<file path="config.mk">
export PLATFORM = asap7
export DESIGN_NAME = miner_job_dispatcher
export DESIGN_NICKNAME = d
export VERILOG_FILES = /design/src/rtl/miner_pkg.sv /design/src/rtl/miner_result_serializer.sv /design/src/rtl/miner_job_dispatcher.sv
export SDC_FILE = /design/constraint.sdc
export NUM_CORES = 1
export LEC_CHECK = 0
export BUFFER_PORTS_ARGS = -buffer_cell BUFx2_ASAP7_75t_R
export CAP_MARGIN = 20
export CORE_AREA = 1 1 28.6 28.8
export CORNER = TC
export DETAILED_ROUTE_END_ITERATION = 6
export DIE_AREA = 0 0 29.6 29.8
export PLACE_DENSITY = 0.79
export SYNTH_ARGS = -nofsm -noshare
export SYNTH_HDL_FRONTEND = slang
export SYNTH_SLANG_ARGS = --single-unit
</file>
<file path="constraint.sdc">
# times in ps, capacitances in fF
create_clock -name hash_clk -period 590 [get_ports hash_clk]
set_clock_uncertainty 5 [all_clocks]
set_input_delay 59 -clock hash_clk [delete_from_list [all_inputs] [get_ports hash_clk]]
set_output_delay 59 -clock hash_clk [all_outputs]
set_load 0.5 [all_outputs]
</file>
<file path="src/rtl/miner_pkg.sv">
// Shared constants, result tags and FSM state type for the miner job dispatcher.
// Optional feature macro: MINER_JOB_CHECKSUM_EN (adds a trailing XOR checksum byte to each job packet).
package miner_pkg;

  localparam int BUDGET_W      = 40;
  localparam int PAYLOAD_BYTES = 52;
  localparam int JOB_W         = PAYLOAD_BYTES * 8;
  localparam int RESULT_BYTES  = 5;

`ifdef MINER_JOB_CHECKSUM_EN
  localparam int JOB_BYTES   = 53;
  localparam bit CHECKSUM_EN = 1'b1;
`else
  localparam int JOB_BYTES   = 52;
  localparam bit CHECKSUM_EN = 1'b0;
`endif

  localparam logic [7:0] TAG_FOUND     = 8'h01;
  localparam logic [7:0] TAG_EXHAUSTED = 8'h02;
  localparam logic [7:0] TAG_NAK       = 8'h03;

  typedef enum logic [1:0] {
    ST_IDLE = 2'd0,
    ST_LOAD = 2'd1,
    ST_RUN  = 2'd2,
    ST_TX   = 2'd3
  } state_e;

endpackage

</file>
<file path="src/rtl/miner_result_serializer.sv">
// Sends one {tag, 32-bit payload} result as five bytes over a valid/ready byte stream.
module miner_result_serializer
  import miner_pkg::*;
(
  input  logic        clk_i,
  input  logic        rst_ni,
  input  logic        load_i,
  input  logic [7:0]  tag_i,
  input  logic [31:0] payload_i,
  input  logic        tx_ready_i,
  output logic [7:0]  tx_data_o,
  output logic        tx_valid_o,
  output logic        done_o
);

  logic [31:0] shift_q;
  logic [2:0]  left_q;
  logic [7:0]  tx_data_q;
  logic        tx_valid_q;
  logic        fire_s;

  assign fire_s     = tx_valid_q && tx_ready_i;
  assign done_o     = fire_s && (left_q == 3'd0);
  assign tx_data_o  = tx_data_q;
  assign tx_valid_o = tx_valid_q;

  // Byte sequencer: tag goes out first, then payload MSB to LSB
  always_ff @(posedge clk_i or negedge rst_ni) begin
    if (!rst_ni) begin
      shift_q    <= 32'd0;
      left_q     <= 3'd0;
      tx_data_q  <= 8'd0;
      tx_valid_q <= 1'b0;
    end else if (load_i) begin
      shift_q    <= payload_i;
      left_q     <= 3'(RESULT_BYTES - 1);
      tx_data_q  <= tag_i;
      tx_valid_q <= 1'b1;
    end else if (fire_s) begin
      if (left_q == 3'd0) begin
        tx_data_q  <= 8'd0;
        tx_valid_q <= 1'b0;
      end else begin
        tx_data_q <= shift_q[31:24];
        shift_q   <= {shift_q[23:0], 8'd0};
        left_q    <= left_q - 3'd1;
      end
    end else begin
      tx_valid_q <= tx_valid_q;
    end
  end

endmodule

</file>
<file path="src/rtl/miner_job_dispatcher.sv">
// Host-side miner job dispatcher: byte-stream job intake, bounded scan, 5-byte result frame.
// Optional feature macro: MINER_JOB_CHECKSUM_EN (53-byte packets with XOR checksum, NAK on mismatch).
module miner_job_dispatcher
  import miner_pkg::*;
#(
  parameter int LOOP_LOG2    = 5,
  parameter int DRAIN_CYCLES = 72
) (
  input  logic         hash_clk,
  input  logic         reset_n,
  input  logic [7:0]   rx_data,
  input  logic         rx_valid,
  output logic         rx_ready,
  output logic [7:0]   tx_data,
  output logic         tx_valid,
  input  logic         tx_ready,
  output logic [255:0] midstate,
  output logic [95:0]  work_data,
  output logic [31:0]  nonce_min,
  output logic [31:0]  nonce_max,
  output logic         miner_reset,
  input  logic [31:0]  golden_nonce,
  input  logic         new_golden_nonce,
  output logic         busy
);

  state_e              state_q;
  logic [5:0]          byte_cnt_q;
  logic [JOB_W-1:0]    job_q;
  logic [BUDGET_W-1:0] budget_q;
  logic [7:0]          csum_q;
  logic                nak_q;
  logic                rx_ready_q;
  logic                miner_reset_q;
  logic                busy_q;

  logic                rx_fire_s;
  logic [BUDGET_W-1:0] span_s;
  logic [BUDGET_W-1:0] budget_init_s;
  logic                frame_load_s;
  logic [7:0]          frame_tag_s;
  logic [31:0]         frame_payload_s;
  logic                tx_done_s;

  assign midstate    = job_q[JOB_W-1 -: 256];
  assign work_data   = job_q[159:64];
  assign nonce_min   = job_q[63:32];
  assign nonce_max   = job_q[31:0];
  assign rx_ready    = rx_ready_q;
  assign miner_reset = miner_reset_q;
  assign busy        = busy_q;
  assign rx_fire_s   = rx_valid && rx_ready_q;

  // Span is widened before the +1 so the full 2**32 range fits
  assign span_s        = {8'd0, nonce_max - nonce_min} + 40'd1;
  assign budget_init_s = (span_s << LOOP_LOG2) + BUDGET_W'(DRAIN_CYCLES);

  // Result frame selection; FOUND takes priority over budget expiry
  always_comb begin
    frame_load_s    = 1'b0;
    frame_tag_s     = TAG_NAK;
    frame_payload_s = 32'd0;
    case (state_q)
      ST_LOAD: begin
        if (nak_q) begin
          frame_load_s = 1'b1;
        end else if (nonce_max < nonce_min) begin
          frame_load_s    = 1'b1;
          frame_tag_s     = TAG_EXHAUSTED;
          frame_payload_s = nonce_max;
        end else begin
          frame_load_s = 1'b0;
        end
      end
      ST_RUN: begin
        if (new_golden_nonce) begin
          frame_load_s    = 1'b1;
          frame_tag_s     = TAG_FOUND;
          frame_payload_s = golden_nonce;
        end else if (budget_q <= 40'd1) begin
          frame_load_s    = 1'b1;
          frame_tag_s     = TAG_EXHAUSTED;
          frame_payload_s = nonce_max;
        end else begin
          frame_load_s = 1'b0;
        end
      end
      default: frame_load_s = 1'b0;
    endcase
  end

  // Main job FSM with registered handshake and miner-control outputs
  always_ff @(posedge hash_clk or negedge reset_n) begin
    if (!reset_n) begin
      state_q       <= ST_IDLE;
      byte_cnt_q    <= 6'd0;
      job_q         <= '0;
      budget_q      <= '0;
      csum_q        <= 8'd0;
      nak_q         <= 1'b0;
      rx_ready_q    <= 1'b1;
      miner_reset_q <= 1'b1;
      busy_q        <= 1'b0;
    end else begin
      case (state_q)
        ST_IDLE: begin
          if (rx_fire_s) begin
            csum_q <= csum_q ^ rx_data;
            if (byte_cnt_q < 6'(PAYLOAD_BYTES)) begin
              job_q <= {job_q[JOB_W-9:0], rx_data};
            end
            if (byte_cnt_q == 6'(JOB_BYTES - 1)) begin
              nak_q      <= CHECKSUM_EN && (csum_q != rx_data);
              csum_q     <= 8'd0;
              byte_cnt_q <= 6'd0;
              rx_ready_q <= 1'b0;
              busy_q     <= 1'b1;
              state_q    <= ST_LOAD;
            end else begin
              byte_cnt_q <= byte_cnt_q + 6'd1;
            end
          end
        end
        ST_LOAD: begin
          if (frame_load_s) begin
            state_q <= ST_TX;
          end else begin
            budget_q      <= budget_init_s;
            miner_reset_q <= 1'b0;
            state_q       <= ST_RUN;
          end
        end
        ST_RUN: begin
          if (frame_load_s) begin
            miner_reset_q <= 1'b1;
            state_q       <= ST_TX;
          end else begin
            budget_q <= budget_q - 40'd1;
          end
        end
        ST_TX: begin
          if (tx_done_s) begin
            nak_q      <= 1'b0;
            rx_ready_q <= 1'b1;
            busy_q     <= 1'b0;
            state_q    <= ST_IDLE;
          end
        end
        default: begin
          miner_reset_q <= 1'b1;
          rx_ready_q    <= 1'b1;
          busy_q        <= 1'b0;
          state_q       <= ST_IDLE;
        end
      endcase
    end
  end

  miner_result_serializer u_serializer (
    .clk_i      (hash_clk),
    .rst_ni     (reset_n),
    .load_i     (frame_load_s),
    .tag_i      (frame_tag_s),
    .payload_i  (frame_payload_s),
    .tx_ready_i (tx_ready),
    .tx_data_o  (tx_data),
    .tx_valid_o (tx_valid),
    .done_o     (tx_done_s)
  );

endmodule

</file>
==> results of run 1 <==
[report_power, final]
group	internal, W	leakage [nW]	total (W)	switching, W
logic	0.00225	247	0.00414	0.00189
registers	0.00179	96.9	0.00223	0.000444
clock network	0.000391	18.4	0.000775	0.000384
total	0.00443	363	0.00714	0.00272
[cells by family (layout without fill, tap and decap cells)]
logic type | after synthesis | after routing | share of synthesized area [%]
AOI/OAI and AO/OA | 787 | 787 | 21.4
other | 1 | 511 | 0.0109
xor gates and xnor gates | 112 | 112 | 4.50
buffers and inverters | 600 | 1247 | 7.66
DFF | 511 | 511 | 48.4
and+or+nand+nor | 780 | 780 | 17.6
adders and majority gates | 13 | 13 | 0.427
[per-stage QoR]
stage	std cells	hold slack, ps	cell area, µm²
finish	4217	4.15	491
global route	4217	0.213	491
CTS	4203	0.356	489
detailed placement	4100	52.3	473
global placement	4100	51.5	473
floorplan	3314	27.3	422
[cells in the final DEF (no fill, tap or decap), drive strengths merged]
cell         n
OR5          4
OAI21       28
AOI22       22
OA221        3
AO21        90
AND3        73
TIEHI      511
DFFASRHQN  511
XOR2        26
OA31         4
AO22         9
AO211        4
MAJ         13
OAI22       13
OA211       54
NOR2        17
CKINVDC      1
OA22         4
OR3         33
AOI21       58
AO32         9
AO221       11
AND4        26
AND5        17
OR4         10
OA21       471
AOI211       6
BUF        768
NAND2      479
AND2        91
NAND3        6
INV        478
OR2         18
NOR3         6
XNOR2       86
OA222        1
[routing by layer]
metal	up-vias	global-route usage (%)	part of all wire [%]
M7	-	0.0880	0.072
M6	2	0	0
M3	2113	26.1	49
M1	10800	-	-
M2	16300	29.6	32
M5	8	2.76	3.7
M4	328	5.35	15
[state kept, by name, summed over array words and instances, names as in the netlist]
register / cells
budget_q: 40
busy: 1
byte_cnt_q: 6
job_q: 416
miner_reset: 1
rx_ready: 1
state_q: 2
u_serializer.left_q: 3
u_serializer.shift_q: 32
u_serializer.tx_data_o: 8
u_serializer.tx_valid_o: 1
[tightest hold or removal path: stages]
cell and delay, ps:
BUFx2 15, BUFx2 17, AND2x2 19, AO21x1 19
[timing repair]
| action | 4_1_cts | 5_1_grt |
|---|---|---|
| pin swaps | 12 | 14 |
| hold endpoints to repair | 125 | 2 |
| setup buffers | 4 | 9 |
| hold buffers | 45 | 2 |
| endpoints found under the setup margin | 6 | 54 |
| gates cloned | 0 | 3 |
[cell type report]
type,count,area share [%]
inverters,463,4.16
tie cells,511,4.55
well taps,256,1.52
clock inverters,16,0.374
multi-input cells,1692,35.9
clock buffers,38,2.13
flip-flops and latches,511,39.4
repair buffers,730,11.9
[worst min-delay path by stage]
| stage | startpoint | end | slack [ps] | cells after the start |
|---|---|---|---|---|
| floorplan | reset_n | miner_reset | 27 | 0 |
| global placement | u_serializer.shift_q[3] | u_serializer.shift_q[3] | 52 | 1 |
| detailed placement | u_serializer.shift_q[2] | u_serializer.shift_q[2] | 52 | 1 |
| CTS | rx_data[0] | job_q[0] | 0.4 | 4 |
| global route | rx_data[3] | job_q[3] | 0.2 | 4 |
| finish | rx_data[3] | job_q[3] | 4 | 4 |
==> results.py, run 1 <==
metrics = {
    "outcome": {
        "status": "finished with violations",
        "violations": "slew limit, setup timing",
    },
    "sta": {
        "slew_headroom_pct": -10.2,
        "fmax_mhz": 1660,
        "finalSetupViolations": 3,
        "finalSetupTns_ps": -20.9,
        "hold_viol": 0,
        "finalWorstSetupSlack_ps": -10.7,
        "worst_slew_pin_slew_ps": 353,
        "timing.final.crit_period_ps": 601,
        "rsz0062_at_grt": "true",
        "final-max-slew-violation-count": 41,
        "fin_crit_sh_pct": 102,
    },
    "worst_setup_path": {
        "cp-endpoint": "budget_q[37]",
        "critPathLaunch": "job_q[13]",
        "crit_fanout": 5,
        "crit_buf_inv": 0,
        "required_ps": 668,
        "r2r-end": "budget_q[37]",
        "cpLargestDelayFamily": "simple AND/OR/NAND/NOR gates",
        "startpoint_type": "flop",
        "path_depth": 14,
        "slowest_stage": "DFFASRHQNx1",
        "worstSetupPathType": "flop to flop",
        "r2r_slack_ps": -11,
        "end_kind": "flop",
        "arrival_ps": 679,
        "cp_cell_sequence": "XNOR2x2, AND2x2, AO32x1, OR3x1, AO21x1, AO21x1, XOR2x2, AND5x1, AND4x1, XNOR2x2, OR5x1, OR4x1, AND3x1, AOI21x1",
        "slowest_delay_ps": 79,
        "reg2reg_from": "job_q[13]",
        "r2r_cells": 14,
    },
    "logic_synthesis": {
        "synth_cells": 2804,
        "yosysTopAreaCell": "DFFASRHQNx1",
        "yosysWarnings": 1,
        "postSynth.asyncResetShare_pct": 100,
        "synth-seq-cells": 511,
        "synth_area_um2": 400,
        "synth_cell_type_count": 43,
        "synth.top_cells.by_count": "511 x DFFASRHQNx1, 479 x NAND2x1, 471 x OA21x2",
        "ys_seq_area_share_pct": 48.4,
        "synth.most_common_cell": "DFFASRHQNx1",
        "synth.area.top_cells": "DFFASRHQNx1 48%, OA21x2 12%, NAND2x1 10%, INVx1 5.0%, XNOR2x2 3.3%",
        "synth_top_area_share_pct": 48.4,
        "ys.flop_type": "DFFASRHQNx1",
        "syn_area_per_cell_um2": 0.143,
    },
    "global_route": {
        "grt_pass1_vias": 26200,
        "grt_start_max_net_pins": 157,
        "grt-ovfl-total": 0,
        "track_usage_pct": 12.9,
        "grt_pass1_wl_um": 14500,
    },
    "worst_hold_path": {
        "hp-class": "input port to flop",
    },
    "clock_tree": {
        "cts_buffers": 29,
        "clk_latency_ps": 110,
        "clockBufferDepth": 3,
        "path_clk_slew_ps": 29,
        "clock_tree.root_cell": "BUFx8",
        "htreeDepth": 1,
        "tritoncts": "done",
        "clock_sinks": 511,
    },
    "die": {
        "ios": 473,
        "core_area_um2": 758,
        "die_w_um": 29.6,
        "fp.dieArea_um2": 882,
        "die_y_um": 29.8,
        "initial_core_util_pct": 52.7,
        "rows": 102,
    },
    "place": {
        "dpl_worst_slack_ps": -21.1,
        "gp_congestion": 0.615,
        "hpwl_um": 7570,
        "port_buffers": 472,
    },
    "detailed_routing": {
        "dr_wl_m4_um": 1490,
        "drtIter0Drc": 928,
        "routed_via_density": 7.02,
        "wl_um": 9790,
        "m2_length_um": 3160,
        "drc": 0,
        "dr.pass1.iters": 4,
        "ant_nets": 0,
        "dr_wl_m3_um": 4770,
        "vias": 29600,
        "wl_per_cell_um": 2.32,
    },
    "run": {
        "drv_cap": 0,
    },
    "power_and_ir_drop": {
        "power.density_nw_per_um2": 14500,
        "peakVddDrop_v": 0.00640,
        "p_total_w": 0.00714,
        "p_leak_nw": 363,
    },
    "cells_and_area": {
        "antennaDiodeCount": 0,
        "syn_to_final_growth_pct": 22.8,
        "regArea_um2": 194,
        "fillCellCount": 4028,
        "drive_above_1_share_pct": 39.7,
        "fin_util_pct": 64.8,
        "finalNetCount": 3983,
        "multi_input_area_um2": 177,
    },
}
Note: power is estimated with default switching activity, not from simulation.
==> run 2, diff against run 1 <==
ABC_AREA = 1   (was not set)
CORE_AREA = 1 1 29.4 29.6   (was 1 1 28.6 28.8)
DIE_AREA = 0 0 30.4 30.6   (was 0 0 29.6 29.8)
PLACE_DENSITY = 0.78   (was 0.79)
==> run 2 against run 1 <==
The run ends with slew limit unresolved; sequential cell count stayed put; via count is 3.6% higher; final cell count is 6.8% higher; setup slack better by 26 ps; sequential share of layout area is 1.1 points lower; synthesized cell count is 13% higher; utilization is 1.9 points lower; register-to-register slack better by 26 ps; die area is 5.5% higher; non-clock buffer count is 68 lower; critical path type unchanged; critical endpoint is now u_serializer.shift_q[1].
==> results.py, run 2 <==
metrics = {
    "outcome": {
        "status": "finished with violations",
        "violations": "slew limit",
    },
    "cells_and_area": {
        "top_register": "job_q",
        "finalNetCount": 4265,
        "final_common_cell": "NOR2x1",
        "finalNonFillerCells": 4504,
        "largest_register_ffs": 416,
        "syn_to_final_growth_pct": 19.6,
        "final_cell_mix": "593 x NOR2x1, 565 x INVx1, 523 x BUFx2",
        "largestRegisters": "job_q x416, budget_q x40, u_serializer.shift_q x32",
        "antennaDiodeCount": 0,
        "fin_util_pct": 62.9,
        "drive_above_1_share_pct": 24.1,
    },
    "worst_setup_path": {
        "slowest_delay_ps": 85,
        "required_ps": 664,
        "crit_buf_inv": 3,
        "slowest_stage": "DFFASRHQNx1",
        "cp_cell_sequence": "XNOR2x2, NAND2x1, OAI21x1, NAND2x1, NAND2x1, OAI21x1, AO21x1, AO21x1, INVx1, OA22x2, NOR2x1, INVx1, AND3x1, BUFx3, AO21x1, AO21x1, OA21x2",
        "crit_fanout": 10,
        "reg2reg_from": "job_q[40]",
        "end_kind": "flop",
        "crit_top_cell": "AO21x1",
        "r2r_slack_ps": 15,
        "path_depth": 17,
        "r2r-end": "u_serializer.shift_q[1]",
        "arrival_ps": 649,
        "cpLargestDelayFamily": "compound AO/OA/AOI/OAI gates",
        "startpoint_type": "flop",
        "worstSetupPathType": "flop to flop",
        "r2r_cells": 17,
    },
    "die": {
        "die_y_um": 30.6,
        "initial_core_util_pct": 52.6,
        "ios": 473,
        "fp.dieArea_um2": 930,
        "die_w_um": 30.4,
        "core_area_um2": 804,
        "rows": 105,
    },
    "sta": {
        "finalSetupViolations": 0,
        "fin_hold_ws_ps": 5.91,
        "fin_crit_sh_pct": 97.5,
        "final-max-slew-violation-count": 4,
        "fmax_mhz": 1740,
        "worst_slew_pin_slew_ps": 320,
        "hold_viol": 0,
        "slew_headroom_pct": -0.0351,
        "rsz0062_at_grt": "true",
        "timing.final.crit_period_ps": 575,
    },
    "place": {
        "dp.cells": 4329,
        "hpwl_um": 7640,
        "gp_congestion": 0.608,
        "port_buffers": 472,
    },
    "clock_tree": {
        "cts_buffers": 27,
        "htreeDepth": 1,
        "path_clk_slew_ps": 20,
        "clockBufferDepth": 3,
        "tritoncts": "done",
        "clock_sinks": 511,
        "clock_tree.root_cell": "BUFx8",
        "clk_latency_ps": 107,
    },
    "logic_synthesis": {
        "ys_seq_area_share_pct": 45.9,
        "yosysWarnings": 1,
        "postSynth.asyncResetShare_pct": 100,
        "synthXorXnorAreaFrac_pct": 4.53,
        "synth_top_area_share_pct": 45.9,
        "synth.top_cells.by_count": "597 x NOR2x1, 567 x INVx1, 518 x AO21x1",
        "synth_cell_type_count": 44,
        "syn_area_per_cell_um2": 0.134,
        "synth.area.top_cells": "DFFASRHQNx1 46%, NOR2x1 12%, AO21x1 11%, INVx1 5.9%, NAND2x1 3.6%",
        "synth_compound_area_share_pct": 18.9,
        "synth_cells": 3161,
        "synth-seq-cells": 511,
        "synth.most_common_cell": "NOR2x1",
        "yosysTopAreaCell": "DFFASRHQNx1",
        "synth_comb_area_leader": "simple AND/OR/NAND/NOR gates",
        "synth-simple-area-share_pct": 21.6,
        "synth_area_um2": 422,
        "ys.flop_type": "DFFASRHQNx1",
        "synthAdderAreaFrac_pct": 0,
    },
    "worst_hold_path": {
        "min_to": "u_serializer.shift_q[5]",
        "min_delay_path_depth": 4,
        "hp-class": "input port to flop",
        "hold_start": "golden_nonce[5]",
    },
    "global_route": {
        "grt-ovfl-total": 0,
        "grt_start_max_net_pins": 138,
        "grt_pass1_wl_um": 14800,
        "grt_pass1_vias": 27000,
        "track_usage_pct": 12.3,
    },
    "detailed_routing": {
        "drtIter0Drc": 815,
        "ant_nets": 0,
        "wl_per_cell_um": 2.18,
        "vias": 30700,
        "wl_um": 9830,
        "routed_via_density": 6.81,
        "drc": 0,
        "dr.pass1.iters": 4,
    },
    "run": {
        "drv_cap": 0,
    },
}
==> run 2: per-layer routing <==
metal | wire [µm] | up-vias | track usage, %
M2 | 3330 | 16700 | 28.7
M3 | 4830 | 2213 | 25.2
M5 | 283 | 6 | 2.17
M1 | - | 11400 | -
M6 | 0 | 0 | 0
M4 | 1390 | 299 | 4.13
M7 | 0 | - | 0
==> run 2: how the worst max path moves through the flow <==
stage                               to       from  slack [ps]
4_1_cts                   budget_q[34]   job_q[4]         0.8
5_1_grt                   budget_q[31]   job_q[1]          -7
3_3_place_gp              budget_q[29]   job_q[1]           5
3_5_place_dp              budget_q[29]   job_q[1]          -3
6_report       u_serializer.shift_q[1]  job_q[40]          15
2_1_floorplan             budget_q[31]   job_q[0]          43
==> run 2: cell families (layout without fill, tap and decap cells) <==
family	Yosys count	in the layout
AOI/OAI and AO/OA	818	818
and+or+nand+nor	974	974
xor gates and xnor gates	119	119
other	1	511
DFF	511	511
buffers and inverters	738	1308
==> run 2: worst register-to-register path, stage delays in order (launching register included) <==
cell and delay, ps:
DFFASRHQNx1 85, XNOR2x2 47, NAND2x1 22, OAI21x1 28, NAND2x1 15, NAND2x1 21, OAI21x1 19, AO21x1 28
AO21x1 22, INVx1 12, OA22x2 29, NOR2x1 11, INVx1 26, AND3x1 56, BUFx3 39, AO21x1 28
AO21x1 30, OA21x2 26
==> run 2: layout make-up <==
class                      instances  area [µm²]
fill                            4202         298
sequential                       511         194
multi-input combinational       1911         191
timing repair buffer             662        52.1
inverter                         596        26.7
tie                              511        22.4
clock buffer                      37        9.99
tap                              263        7.67
clock inverter                    13        1.49
==> run 2: repair_timing <==
| action | CTS | global route |
|---|---|---|
| setup buffers | 6 | 67 |
| hold buffers | 52 | 0 |
| endpoints found under the hold margin | 129 | 0 |
| pin swaps | 0 | 50 |
| endpoints found under the setup margin | 7 | 14 |
==> run 2: metrics by stage <==
stage          setup TNS [ps]  cell area [µm²]  setup slack [ps]
2_1_floorplan               0              445              42.7
3_3_place_gp                0              482              4.64
3_5_place_dp            -4.01              482             -2.61
4_1_cts                     0              498             0.775
5_1_grt                 -18.1              505             -7.04
6_report                    0              505              14.9
Power of run 2 is not shown: default switching activity piles up to over one toggle a cycle in this logic, so the estimate is an artifact.
